<file path="src/rtl/nn_accel_pkg.sv">
// nn_accel_pkg: shared image geometry, result width and the row sender state type
package nn_accel_pkg;
    localparam int IMG_DIM     = 14;
    localparam int IMG_BITS    = IMG_DIM * IMG_DIM;
    localparam int ROW_CHUNK_W = 7;
    localparam int ROW_CHUNKS  = 28;
    localparam int BCD_W       = 4;
    typedef enum logic [1:0] {IDLE, SYNC, SEND, WAIT_RESULT} sender_state_t;
endpackage

</file>
<file path="src/rtl/chunk_shifter.sv">
// chunk_shifter: holds a loaded image and presents it one CHUNK_W slice at a time, LSBs first
module chunk_shifter #(
    parameter int CHUNK_W          = 7,
    parameter int NUM_CHUNKS       = 28,
    parameter int CYCLES_PER_CHUNK = 1,
    localparam int IMG_W           = CHUNK_W * NUM_CHUNKS
) (
    input  logic               clk,
    input  logic               rst_n,
    input  logic               load,
    input  logic               advance,
    input  logic [IMG_W-1:0]   image_in,
    output logic [CHUNK_W-1:0] chunk,
    output logic               last_chunk
);
    localparam int CW = $clog2(NUM_CHUNKS + 1);
    localparam int PW = $clog2(CYCLES_PER_CHUNK + 1);
    logic [IMG_W-1:0] sr;
    logic [CW-1:0]    chunk_cnt;
    logic [PW-1:0]    pace_cnt;
    logic             chunk_done;
    assign chunk_done = pace_cnt == PW'(CYCLES_PER_CHUNK - 1);
    assign last_chunk = chunk_done && chunk_cnt == CW'(NUM_CHUNKS - 1);
    assign chunk      = sr[CHUNK_W-1:0];
    always_ff @(posedge clk or negedge rst_n) begin
        if (!rst_n) begin
            sr        <= '0;
            chunk_cnt <= '0;
            pace_cnt  <= '0;
        end else if (load) begin
            sr        <= image_in;
            chunk_cnt <= '0;
            pace_cnt  <= '0;
        end else if (advance) begin
            sr        <= chunk_done ? sr >> CHUNK_W : sr;
            chunk_cnt <= chunk_done ? chunk_cnt + CW'(1) : chunk_cnt;
            pace_cnt  <= chunk_done ? '0 : pace_cnt + PW'(1);
        end
    end
endmodule

</file>
<file path="src/rtl/image_row_sender.sv">
// image_row_sender: streams a loaded binary image as row chunks behind a frame-start strobe,
// then captures the accelerator's BCD result or flags a timeout.
module image_row_sender
    import nn_accel_pkg::*;
#(
    parameter int CHUNK_W          = ROW_CHUNK_W,
    parameter int NUM_CHUNKS       = ROW_CHUNKS,
    parameter int SYNC_CYCLES      = 2,
    parameter int CYCLES_PER_CHUNK = 1,
    parameter int RESULT_TIMEOUT   = 1023,
    localparam int IMG_W           = CHUNK_W * NUM_CHUNKS
) (
    input  logic               clk,
    input  logic               rst_n,
    input  logic               load_valid,
    output logic               load_ready,
    input  logic [IMG_W-1:0]   image_in,
    output logic [CHUNK_W-1:0] data_out,
    output logic               frame_n,
    input  logic               result_valid,
    input  logic [BCD_W-1:0]   result_bcd,
    output logic [BCD_W-1:0]   digit_out,
    output logic               digit_valid,
    output logic               timeout,
    output logic               busy
);
    localparam int CNT_MAX = RESULT_TIMEOUT > SYNC_CYCLES ? RESULT_TIMEOUT : SYNC_CYCLES;
    localparam int CNT_W   = $clog2(CNT_MAX + 1);
    sender_state_t      state, state_n;
    logic [CNT_W-1:0]   cnt;
    logic [CHUNK_W-1:0] chunk;
    logic               last_chunk, sync_done, wait_done, got_result;
    assign sync_done  = cnt == CNT_W'(SYNC_CYCLES - 1);
    assign wait_done  = cnt == CNT_W'(RESULT_TIMEOUT - 1);
    assign got_result = state == WAIT_RESULT && result_valid;
    chunk_shifter #(
        .CHUNK_W(CHUNK_W),
        .NUM_CHUNKS(NUM_CHUNKS),
        .CYCLES_PER_CHUNK(CYCLES_PER_CHUNK)
    ) u_shifter (
        .clk(clk),
        .rst_n(rst_n),
        .load(state == IDLE && load_valid),
        .advance(state == SEND),
        .image_in(image_in),
        .chunk(chunk),
        .last_chunk(last_chunk)
    );
    always_ff @(posedge clk or negedge rst_n) begin
        if (!rst_n) state <= IDLE;
        else        state <= state_n;
    end
    always_comb begin
        state_n = state;
        unique case (state)
            IDLE:        state_n = load_valid ? SYNC : IDLE;
            SYNC:        state_n = sync_done ? SEND : SYNC;
            SEND:        state_n = last_chunk ? WAIT_RESULT : SEND;
            WAIT_RESULT: state_n = (result_valid || wait_done) ? IDLE : WAIT_RESULT;
        endcase
    end
    always_comb begin
        load_ready = state == IDLE;
        busy       = state != IDLE;
        frame_n    = state != SYNC;
        data_out   = state == SEND ? chunk : '0;
    end
    // One counter times both SYNC and WAIT_RESULT; it restarts on every state change.
    always_ff @(posedge clk or negedge rst_n) begin
        if (!rst_n) begin
            cnt         <= '0;
            digit_out   <= '0;
            digit_valid <= 1'b0;
            timeout     <= 1'b0;
        end else begin
            cnt         <= (state_n != state || state == IDLE) ? '0 : cnt + CNT_W'(1);
            digit_out   <= got_result ? result_bcd : digit_out;
            digit_valid <= got_result;
            timeout     <= state == WAIT_RESULT && !result_valid && wait_done;
        end
    end
endmodule

</file>
<file path="config.mk">
export PLATFORM = asap7
export DESIGN_NAME = image_row_sender
export DESIGN_NICKNAME = d
export VERILOG_FILES = /design/src/rtl/nn_accel_pkg.sv /design/src/rtl/chunk_shifter.sv /design/src/rtl/image_row_sender.sv
export SDC_FILE = /design/constraint.sdc
export NUM_CORES = 1
export LEC_CHECK = 0
export BUFFER_PORTS_ARGS = -buffer_cell BUFx2_ASAP7_75t_R
export CORE_MARGIN = 0.5
export CORE_UTILIZATION = 45
export CORNER = TC
export DETAILED_ROUTE_END_ITERATION = 8
export HOLD_SLACK_MARGIN = 8.0
export PLACE_DENSITY = 0.76
export SKIP_CTS_REPAIR_TIMING = 1
export SYNTH_ARGS = -nofsm -noshare
export SYNTH_HDL_FRONTEND = slang
export SYNTH_SLANG_ARGS = --single-unit
</file>
<file path="constraint.sdc">
# times in ps, capacitances in fF
create_clock -name clk -period 350 [get_ports clk]
set_clock_uncertainty 20 [all_clocks]
set_input_delay 35 -clock clk [delete_from_list [all_inputs] [get_ports clk]]
set_output_delay 35 -clock clk [all_outputs]
set_load 1 [all_outputs]
</file>
==> out/metrics.cfg, run 1 <==
[timing]
period_share=1.11
setup_viol=94
rsz0062_at_grt=yes
maxSlewViolCount=0
setup-tns-final_ps=-2430
hold_viol=187
relSlewSlack=0.288
holdWs_ps=-46.7
max_slew.worst_pin.slew_ps=228
fin_ws_ps=-39.2
max_freq_mhz=2570
fin_crit_ps=389

[global_route]
grt_pass1_vias=10600
grt.total_usage=0.108
grt_max_degree=179
grt_overflow_total=0
grt_first_pass_wirelength_um=5230

[detailed_routing]
m3_length_um=1990
dr_wl_m4_um=533
wire_per_inst_um=2.09
drc=0
firstDrtPassIters=4
wirelength_um=3920
drt_first_iter_violations=362
final_antenna_net_count=0
vias=13400
m2_length_um=1260
via_per_inst=7.10

[die]
coreArea_um2=328
die_width_um=19.2
ios=220
die_y_um=19.2
start_util=0.455
die_area_um2=370
row_count=67

[synthesis]
netlist_instances=996
synthesis.area_um2=149
synthDistinctLibCells=32
avgSynthCellArea_um2=0.150
ys_warn_count=1
yosysSeqAreaShare=0.555
synth_seq_cells=219

[finish]
fillers=1487
fin_nets=1934
drive_gt1_frac=0.378
mostFrequentLayoutCells=BUFx2 (538), DFFASRHQNx1 (219), TIEHIx1 (219), INVx1 (208), AO21x1 (200)
mostFrequentLayoutCell=BUFx2
diodes=0
area_delta_synth_final_pct=39.5

[clock_tree]
cts_sinks=219
cts.path.max_buffers=3
worstSkewPairLatency_ps=99
cts-root-buf=BUFx4
numCtsBuffers=27
tritoncts=done
path_clk_slew_ps=16
htreeDepth=1

[setup_path]
regToRegEndpoint=u_shifter.sr[70]
ff2ff_setup_slack_ps=-39
end_kind=flip-flop
r2r_cells=6
criticalPathCategory=reg2reg
cp-endpoint=u_shifter.sr[70]
worstSetupStartpointType=flip-flop
arrival_ps=460
cp.required_ps=420
startpoint=state[1]
r2r-start=state[1]
cp_max_fo=177

[run]
cap_violations=0

[power_and_ir_drop]
ir_drop_mv=6.57
power_uw=3670
p_leak_uw=0.143
p_per_area_nw_per_um2=17600

[status]
outcome=finished with violations
violations=negative hold slack, negative setup slack

[placed_design]
post-dp-hpwl_um=2210
routabilityCongestion=0.575
port_buffers=219

[worst_hold_path]
hp-class=in2reg

## report_power, final
part	internal [uW]	total, uW	switching, uW
Combinational	842	1740	897
Clock	361	625	264
Sequential	1190	1310	117
## cell usage after synthesis, drive strengths merged
cell / number / share of area
NOR2: 9 / 0.0053
NAND2: 4 / 0.0027
BUF: 92 / 0.051
OAI21: 4 / 0.0031
AO21: 205 / 0.12
AND4: 3 / 0.0021
OR4: 5 / 0.0034
TIEHI: 1 / 0.00029
OA211: 1 / 0.00078
OR3: 4 / 0.0023
OR5: 2 / 0.0016
AND3: 19 / 0.011
OAI22: 1 / 0.00098
OA21: 1 / 0.00068
OR2: 1 / 0.00059
AOI211: 1 / 0.0012
XNOR2: 2 / 0.0021
XOR2: 6 / 0.0064
DFFASRHQN: 219 / 0.56
AND2: 6 / 0.0043
OA31: 10 / 0.015
INV: 210 / 0.062
AO32: 190 / 0.15
## flip-flops by register name, indices dropped and copies added, names as in the netlist
signal and flops:
u_shifter.sr 196, digit_valid 1, cnt 10, timeout 1, digit_out 4, state 2, u_shifter.chunk_cnt 5
## layer usage
layer  GRT usage  up-vias
M4        0.0221      199
M6             0        0
M3         0.207     1307
M5        0.0354        2
M2         0.270     7044
M1             -     4800
M7             0        -
## area by class of cell
cell class | count | area [um2] | area share
repair buffers | 578 | 46.2 | 0.221
flip-flops and latches | 219 | 83.0 | 0.398
clock inverters | 1 | 0.0729 | 0.000349
multi-input cells | 475 | 49.8 | 0.239
clock buffers | 44 | 6.75 | 0.0324
tie cells | 219 | 9.58 | 0.0459
inverters | 210 | 9.26 | 0.0444
well taps | 134 | 3.91 | 0.0187
## through the flow
stage / cells / util / worst slack, ps / cell area (um2)
finish: 1880 / 0.636 / -39.2 / 209
global route: 1880 / 0.636 / -31.9 / 209
CTS: 1542 / 0.552 / -67.7 / 181
detailed placement: 1497 / 0.531 / 25.2 / 174
global placement: 1497 / 0.531 / 31.8 / 174
floorplan: 1214 / - / 67.7 / 159
## worst min path at each step
stage	start	end	slack, ps	cells past startpoint
after floorplan	rst_n	cnt[0]	-6	0
after global placement	result_bcd[3]	digit_out[3]	40	2
after detailed placement	image_in[192]	u_shifter.sr[192]	40	2
after CTS	image_in[192]	u_shifter.sr[192]	-66	2
after global routing	image_in[91]	u_shifter.sr[91]	-53	3
final	image_in[68]	u_shifter.sr[68]	-47	3
## kinds of logic (layout without fill, tap and decap cells)
logic type      count (synthesis)  after routing  synth area share
compound gates                413            413             0.290
buf+inv                       302            833             0.112
other cells                     1            219          0.000293
xor+xnor                        8              8           0.00858
simple gates                   53             54            0.0335
flops                         219            219             0.555
## worst max-delay path, stage by stage, from the launching register on
cell and delay (ps):
DFFASRHQNx1 81, BUFx3 32, BUFx3 18, AND3x1 23
BUFx24 36, AO32x1 76, AO21x1 24
(Power assumes the default switching activity.)
==> inputs of run 2 (changes only) <==
--- a/config.mk
+++ b/config.mk
@@ -6,12 +6,14 @@
 export NUM_CORES = 1
 export LEC_CHECK = 0
 export BUFFER_PORTS_ARGS = -buffer_cell BUFx2_ASAP7_75t_R
+export CELL_PAD_IN_SITES_DETAIL_PLACEMENT = 1
+export CELL_PAD_IN_SITES_GLOBAL_PLACEMENT = 1
 export CORE_MARGIN = 0.5
 export CORE_UTILIZATION = 45
 export CORNER = TC
 export DETAILED_ROUTE_END_ITERATION = 8
 export HOLD_SLACK_MARGIN = 8.0
-export PLACE_DENSITY = 0.76
+export PLACE_DENSITY = 0.89
 export SKIP_CTS_REPAIR_TIMING = 1
 export SYNTH_ARGS = -nofsm -noshare
 export SYNTH_HDL_FRONTEND = slang
==> out/metrics.cfg, run 2 (synthesized netlist as in run 1, its figures left out) <==
[die]
row_count=67  ; unchanged
coreArea_um2=328  ; unchanged
die_width_um=19.2  ; unchanged
start_util=0.455  ; unchanged
die_area_um2=370  ; unchanged
ios=220  ; unchanged
die_y_um=19.2  ; unchanged

[global_route]
grt.total_usage=0.116  ; was 0.108
grt_max_degree=98  ; was 179
grt_pass1_vias=11100  ; was 10.6k
grt_overflow_total=0  ; unchanged
grt_first_pass_wirelength_um=5610  ; was 5230 um

[placed_design]
placed_cell_area_um2=174  ; about the same
post-dp-hpwl_um=2420  ; was 2210 um
dp_slack_ps=34.3  ; was 25.2 ps
port_buffers=219  ; unchanged
routabilityCongestion=0.562  ; was 0.575
dp.cells=1496  ; was 1497

[status]
violations=negative hold slack, negative setup slack  ; unchanged
outcome=finished with violations  ; unchanged

[setup_path]
cp_max_fo=84  ; was 177
worstSetupStartpointType=flip-flop  ; unchanged
end_kind=flip-flop  ; unchanged
criticalPathCategory=reg2reg  ; unchanged
arrival_ps=414  ; was 460 ps
cp.required_ps=407  ; was 420 ps

[finish]
drive_gt1_frac=0.372  ; was 0.378
area_delta_synth_final_pct=37.0  ; was 39.5%
top_regs=u_shifter.sr: 196 flops, cnt: 10 flops, u_shifter.chunk_cnt: 5 flops  ; unchanged
mostFrequentLayoutCells=BUFx2 (541), DFFASRHQNx1 (219), TIEHIx1 (219), INVx1 (208), AO21x1 (200)  ; was BUFx2 (538), DFFASRHQNx1 (219), TIEHIx1 (219), INVx1 (208), AO21x1 (200)
diodes=0  ; unchanged
final_area_um2=205  ; was 209 um2
largest_register_ff_count=196  ; unchanged
mostFrequentLayoutCell=BUFx2  ; unchanged
final_cells=1864  ; was 1880
max_flop_register=u_shifter.sr  ; unchanged
fin_nets=1919  ; was 1934

[timing]
period_share=1.02  ; was 1.11
relSlewSlack=0.277  ; was 0.288
fin_crit_ps=357  ; was 389 ps
rsz0062_at_grt=yes  ; unchanged
max_freq_mhz=2800  ; was 2570 MHz
setup_viol=18  ; was 94
hold_viol=131  ; was 187
max_slew.worst_pin.slew_ps=231  ; was 228 ps
maxSlewViolCount=0  ; unchanged
holdWs_ps=-46.5  ; was -46.7 ps
fin_ws_ps=-7.01  ; was -39.2 ps

[power_and_ir_drop]
power_uw=3650  ; was 3670 uW
p_per_area_nw_per_um2=17800  ; was 17600 nW/um2
ir_drop_mv=6.62  ; was 6.57 mV
p_leak_uw=0.138  ; was 0.143 uW

[detailed_routing]
drc=0  ; unchanged
wirelength_um=4810  ; was 3920 um
dr_wl_m4_um=535  ; was 533 um
m3_length_um=2640  ; was 1990 um
firstDrtPassIters=6  ; was 4
final_antenna_net_count=0  ; unchanged
via_per_inst=7.36  ; was 7.10
wire_per_inst_um=2.58  ; was 2.09 um
m2_length_um=1400  ; was 1260 um
drt_first_iter_violations=514  ; was 362
vias=13700  ; was 13.4k

[clock_tree]
cts.path.max_buffers=3  ; unchanged
path_clk_slew_ps=16  ; about the same
htreeDepth=1  ; unchanged
tritoncts=done  ; unchanged
numCtsBuffers=27  ; unchanged
cts_sinks=219  ; unchanged
cts-root-buf=BUFx4  ; unchanged
worstSkewPairLatency_ps=99  ; about the same

[run]
cap_violations=0  ; unchanged

[worst_hold_path]
hp-class=in2reg  ; unchanged

## run 2: layout make-up
cell class | instances | area [um2]
tap | 134 | 3.91
inverter | 210 | 9.26
multi-input combinational | 474 | 49.6
clock buffer | 43 | 6.11
sequential | 219 | 83.0
timing repair buffer | 564 | 43.2
clock inverter | 1 | 0.0729
fill | 2501 | 123
tie | 219 | 9.58
## run 2: final timing paths
| kind | end | slack (ps) | startpoint | cells after the start |
|---|---|---|---|---|
| min in group asynchronous | u_shifter.sr[36] | 20 | rst_n | 6 |
| max in group asynchronous | u_shifter.sr[90] | 188 | rst_n | 7 |
| min | u_shifter.sr[68] | -46 | image_in[68] | 3 |
| min reg2reg | u_shifter.chunk_cnt[3] | 47 | u_shifter.chunk_cnt[3] | 1 |
| max reg2reg | u_shifter.sr[58] | -7 | state[1] | 6 |
| max | u_shifter.sr[58] | -7 | state[1] | 6 |
## run 2: layer usage
| metal | track usage | part of all wire |
|---|---|---|
| M7 | 0 | 0 |
| M6 | 0 | 0.00021 |
| M5 | 0.0394 | 0.048 |
| M4 | 0.0248 | 0.11 |
| M3 | 0.225 | 0.55 |
| M2 | 0.283 | 0.29 |
## run 2: where the power goes
| part | total [uW] | internal [uW] | switching [uW] |
|---|---|---|---|
| registers | 1320 | 1190 | 133 |
| clock network | 584 | 320 | 264 |
| logic | 1750 | 802 | 943 |
## run 2: metrics by stage
step / setup TNS (ps) / util / hold WS, ps
global route: -25.6 / 0.624 / -53.2
global placement: 0 / 0.530 / 26.4
detailed placement: 0 / 0.530 / 23.8
finish: -40.1 / 0.624 / -46.5
CTS: -217 / 0.549 / -83.6
floorplan: 0 / - / -6.16
## run 2: critical path, stage by stage (launching register included)
cell	delay, ps
DFFASRHQNx1	79
BUFx3	31
AND3x1	37
BUFx10	38
AO32x1	50
BUFx2	22
AO21x1	17
==> inputs of run 3 (changes only) <==
--- a/config.mk
+++ b/config.mk
@@ -5,7 +5,7 @@
 export SDC_FILE = /design/constraint.sdc
 export NUM_CORES = 1
 export LEC_CHECK = 0
-export BUFFER_PORTS_ARGS = -buffer_cell BUFx2_ASAP7_75t_R
+export BUFFER_PORTS_ARGS = -buffer_cell BUFx4_ASAP7_75t_R
 export CELL_PAD_IN_SITES_DETAIL_PLACEMENT = 1
 export CELL_PAD_IN_SITES_GLOBAL_PLACEMENT = 1
 export CORE_MARGIN = 0.5
@@ -13,6 +13,7 @@
 export CORNER = TC
 export DETAILED_ROUTE_END_ITERATION = 8
 export HOLD_SLACK_MARGIN = 8.0
+export MAX_ROUTING_LAYER = M5
 export PLACE_DENSITY = 0.89
 export SKIP_CTS_REPAIR_TIMING = 1
 export SYNTH_ARGS = -nofsm -noshare
==> out/metrics.cfg, run 3 (synthesized netlist as in run 1, its figures left out) <==
[status]
outcome=finished with violations  ; unchanged
violations=negative hold slack, negative setup slack  ; unchanged

[global_route]
grt_overflow_total=0  ; unchanged
grt_pass1_vias=11100  ; about the same
grt.total_usage=0.155  ; was 0.116
grt_max_degree=111  ; was 98
grt_first_pass_wirelength_um=5720  ; was 5610 um

[power_and_ir_drop]
p_comb_frac=0.489  ; was 0.478
ir_drop_mv=6.20  ; was 6.62 mV
pwr-share-seq=0.351  ; was 0.362
clkPwrFrac=0.160  ; about the same
netSwitchingPower_uw=1360  ; was 1340 uW
p_leak_uw=0.153  ; was 0.138 uW
power_uw=3770  ; was 3650 uW
switching_share=0.361  ; was 0.367
p_int_uw=2410  ; was 2310 uW
p_per_area_nw_per_um2=17600  ; was 17800 nW/um2

[setup_path]
worst-path-buf-inv=4  ; was 3
cpMostUsedCell=BUFx2
path_cells=BUFx3 > AND3x2 > BUFx10 > AO32x1 > BUFx2 > AO21x1 > BUFx2  ; was BUFx3 > AND3x1 > BUFx10 > AO32x1 > BUFx2 > AO21x1
slowest_stage=DFFASRHQNx1  ; unchanged
arrival_ps=418  ; was 414 ps
cp.required_ps=410  ; was 407 ps
end_kind=flip-flop  ; unchanged
criticalPathCategory=reg2reg  ; unchanged
worstSetupStartpointType=flip-flop  ; unchanged
cp_top_family=buffers and inverters  ; unchanged
cp_max_fo=88  ; was 84
slowest_delay_ps=80  ; was 79 ps

[detailed_routing]
drt_first_iter_violations=402  ; was 514
vias=13900  ; was 13.7k
firstDrtPassIters=7  ; was 6
drc=0  ; unchanged
wirelength_um=5080  ; was 4810 um
dr_wl_m4_um=555  ; was 535 um
m3_length_um=2790  ; was 2640 um
via_per_inst=7.45  ; was 7.36
final_antenna_net_count=0  ; unchanged
wire_per_inst_um=2.71  ; was 2.58 um
m2_length_um=1490  ; was 1400 um

[clock_tree]
worstSkewPairLatency_ps=98  ; was 99 ps
tritoncts=done  ; unchanged
numCtsBuffers=26  ; was 27
path_clk_slew_ps=20  ; was 16 ps
cts-root-buf=BUFx4  ; unchanged
cts_sinks=219  ; unchanged
cts.path.max_buffers=3  ; unchanged
htreeDepth=1  ; unchanged

[finish]
fin_nets=1928  ; was 1919
final_cells=1872  ; was 1864
mostFrequentLayoutCell=BUFx2  ; unchanged
max_flop_register=u_shifter.sr  ; unchanged
top_regs=u_shifter.sr: 196 flops, cnt: 10 flops, u_shifter.chunk_cnt: 5 flops  ; unchanged
regArea_um2=83.0  ; unchanged
drive_gt1_frac=0.376  ; was 0.372
area_delta_synth_final_pct=42.8  ; was 37.0%
fillers=2469  ; was 2501
largest_register_ff_count=196  ; unchanged
diodes=0  ; unchanged
multi_input_area_um2=49.7  ; was 49.6 um2
fin_util=0.650  ; was 0.624
mostFrequentLayoutCells=BUFx2 (319), BUFx4 (221), DFFASRHQNx1 (219), TIEHIx1 (219), INVx1 (208)  ; was BUFx2 (541), DFFASRHQNx1 (219), TIEHIx1 (219), INVx1 (208), AO21x1 (200)

[timing]
period_share=1.03  ; was 1.02
maxSlewViolCount=0  ; unchanged
hold_viol=114  ; was 131
setup_viol=77  ; was 18
relSlewSlack=0.459  ; was 0.277
setup-tns-final_ps=-218  ; was -40.1 ps
max_freq_mhz=2790  ; was 2800 MHz
holdWs_ps=-39.4  ; was -46.5 ps
fin_crit_ps=359  ; was 357 ps
fin_ws_ps=-8.82  ; was -7.01 ps
max_slew.worst_pin.slew_ps=173  ; was 231 ps

[worst_hold_path]
hp-class=in2reg  ; unchanged

[run]
cap_violations=0  ; unchanged

[placed_design]
port_buffers=219  ; unchanged
post-dp-hpwl_um=2460  ; was 2420 um
routabilityCongestion=0.609  ; was 0.562
dp.cells=1497  ; was 1496

[die]
start_util=0.455  ; unchanged
die_area_um2=370  ; unchanged
ios=220  ; unchanged
coreArea_um2=328  ; unchanged
die_y_um=19.2  ; unchanged
die_width_um=19.2  ; unchanged
row_count=67  ; unchanged

[run 3: cell types whose count changed in the layout (fill, tap and decap cells not counted)]
cell	change
BUFx6f	+2
BUFx12f	-1
AND3x1	-1
BUFx8	+5
BUFx3	+4
AND3x2	+1
BUFx16f	+3
BUFx10	-3
INVx3	-1
BUFx4f	+1
BUFx24	+2
BUFx4	+218
BUFx2	-222
[run 3: worst paths after layout]
path / start / cells past startpoint / to / slack (ps)
worst max-delay path: state[1] / 7 / u_shifter.sr[124] / -9
worst min-delay path: image_in[55] / 3 / u_shifter.sr[55] / -39
worst max register to register: state[1] / 7 / u_shifter.sr[124] / -9
worst min register to register: u_shifter.sr[156] / 2 / u_shifter.sr[156] / 49
max in group asynchronous: rst_n / 7 / u_shifter.sr[173] / 180
min in group asynchronous: rst_n / 6 / u_shifter.sr[58] / 21
[run 3: power groups by stage]
stage	Clock, uW	Combinational, uW	Sequential [uW]
floorplan	0	1300	1300
global placement	0	1450	1320
detailed placement	0	1480	1330
CTS	599	1490	1310
global route	625	1900	1330
finish	603	1840	1320
[run 3: worst register-to-register path, stage by stage (launching register included)]
cell and delay [ps]:
DFFASRHQNx1 80, BUFx3 33, AND3x2 37, BUFx10 34, AO32x1 85, BUFx2 20
AO21x1 15, BUFx2 18
[run 3: final cells by class]
type / count / area share
Multi-Input combinational cell: 474 / 0.233
Clock buffer: 42 / 0.0301
Inverter: 210 / 0.0434
Tie cell: 219 / 0.0449
Sequential cell: 219 / 0.389
Timing Repair Buffer: 574 / 0.242
Tap cell: 134 / 0.0183
[run 3: per-stage QoR]
stage	setup WS, ps	area [um2]
after floorplan	67.7	159
after global placement	47.0	181
after detailed placement	34.5	181
after CTS	-53.6	187
after global routing	-11.7	213
final	-8.82	213
[run 3: routing by layer]
| metal | share of wire | track usage |
|---|---|---|
| M2 | 0.29 | 0.286 |
| M3 | 0.55 | 0.233 |
| M4 | 0.11 | 0.0259 |
| M5 | 0.049 | 0.0432 |
| M6 | 0 | - |
| M7 | 0 | - |
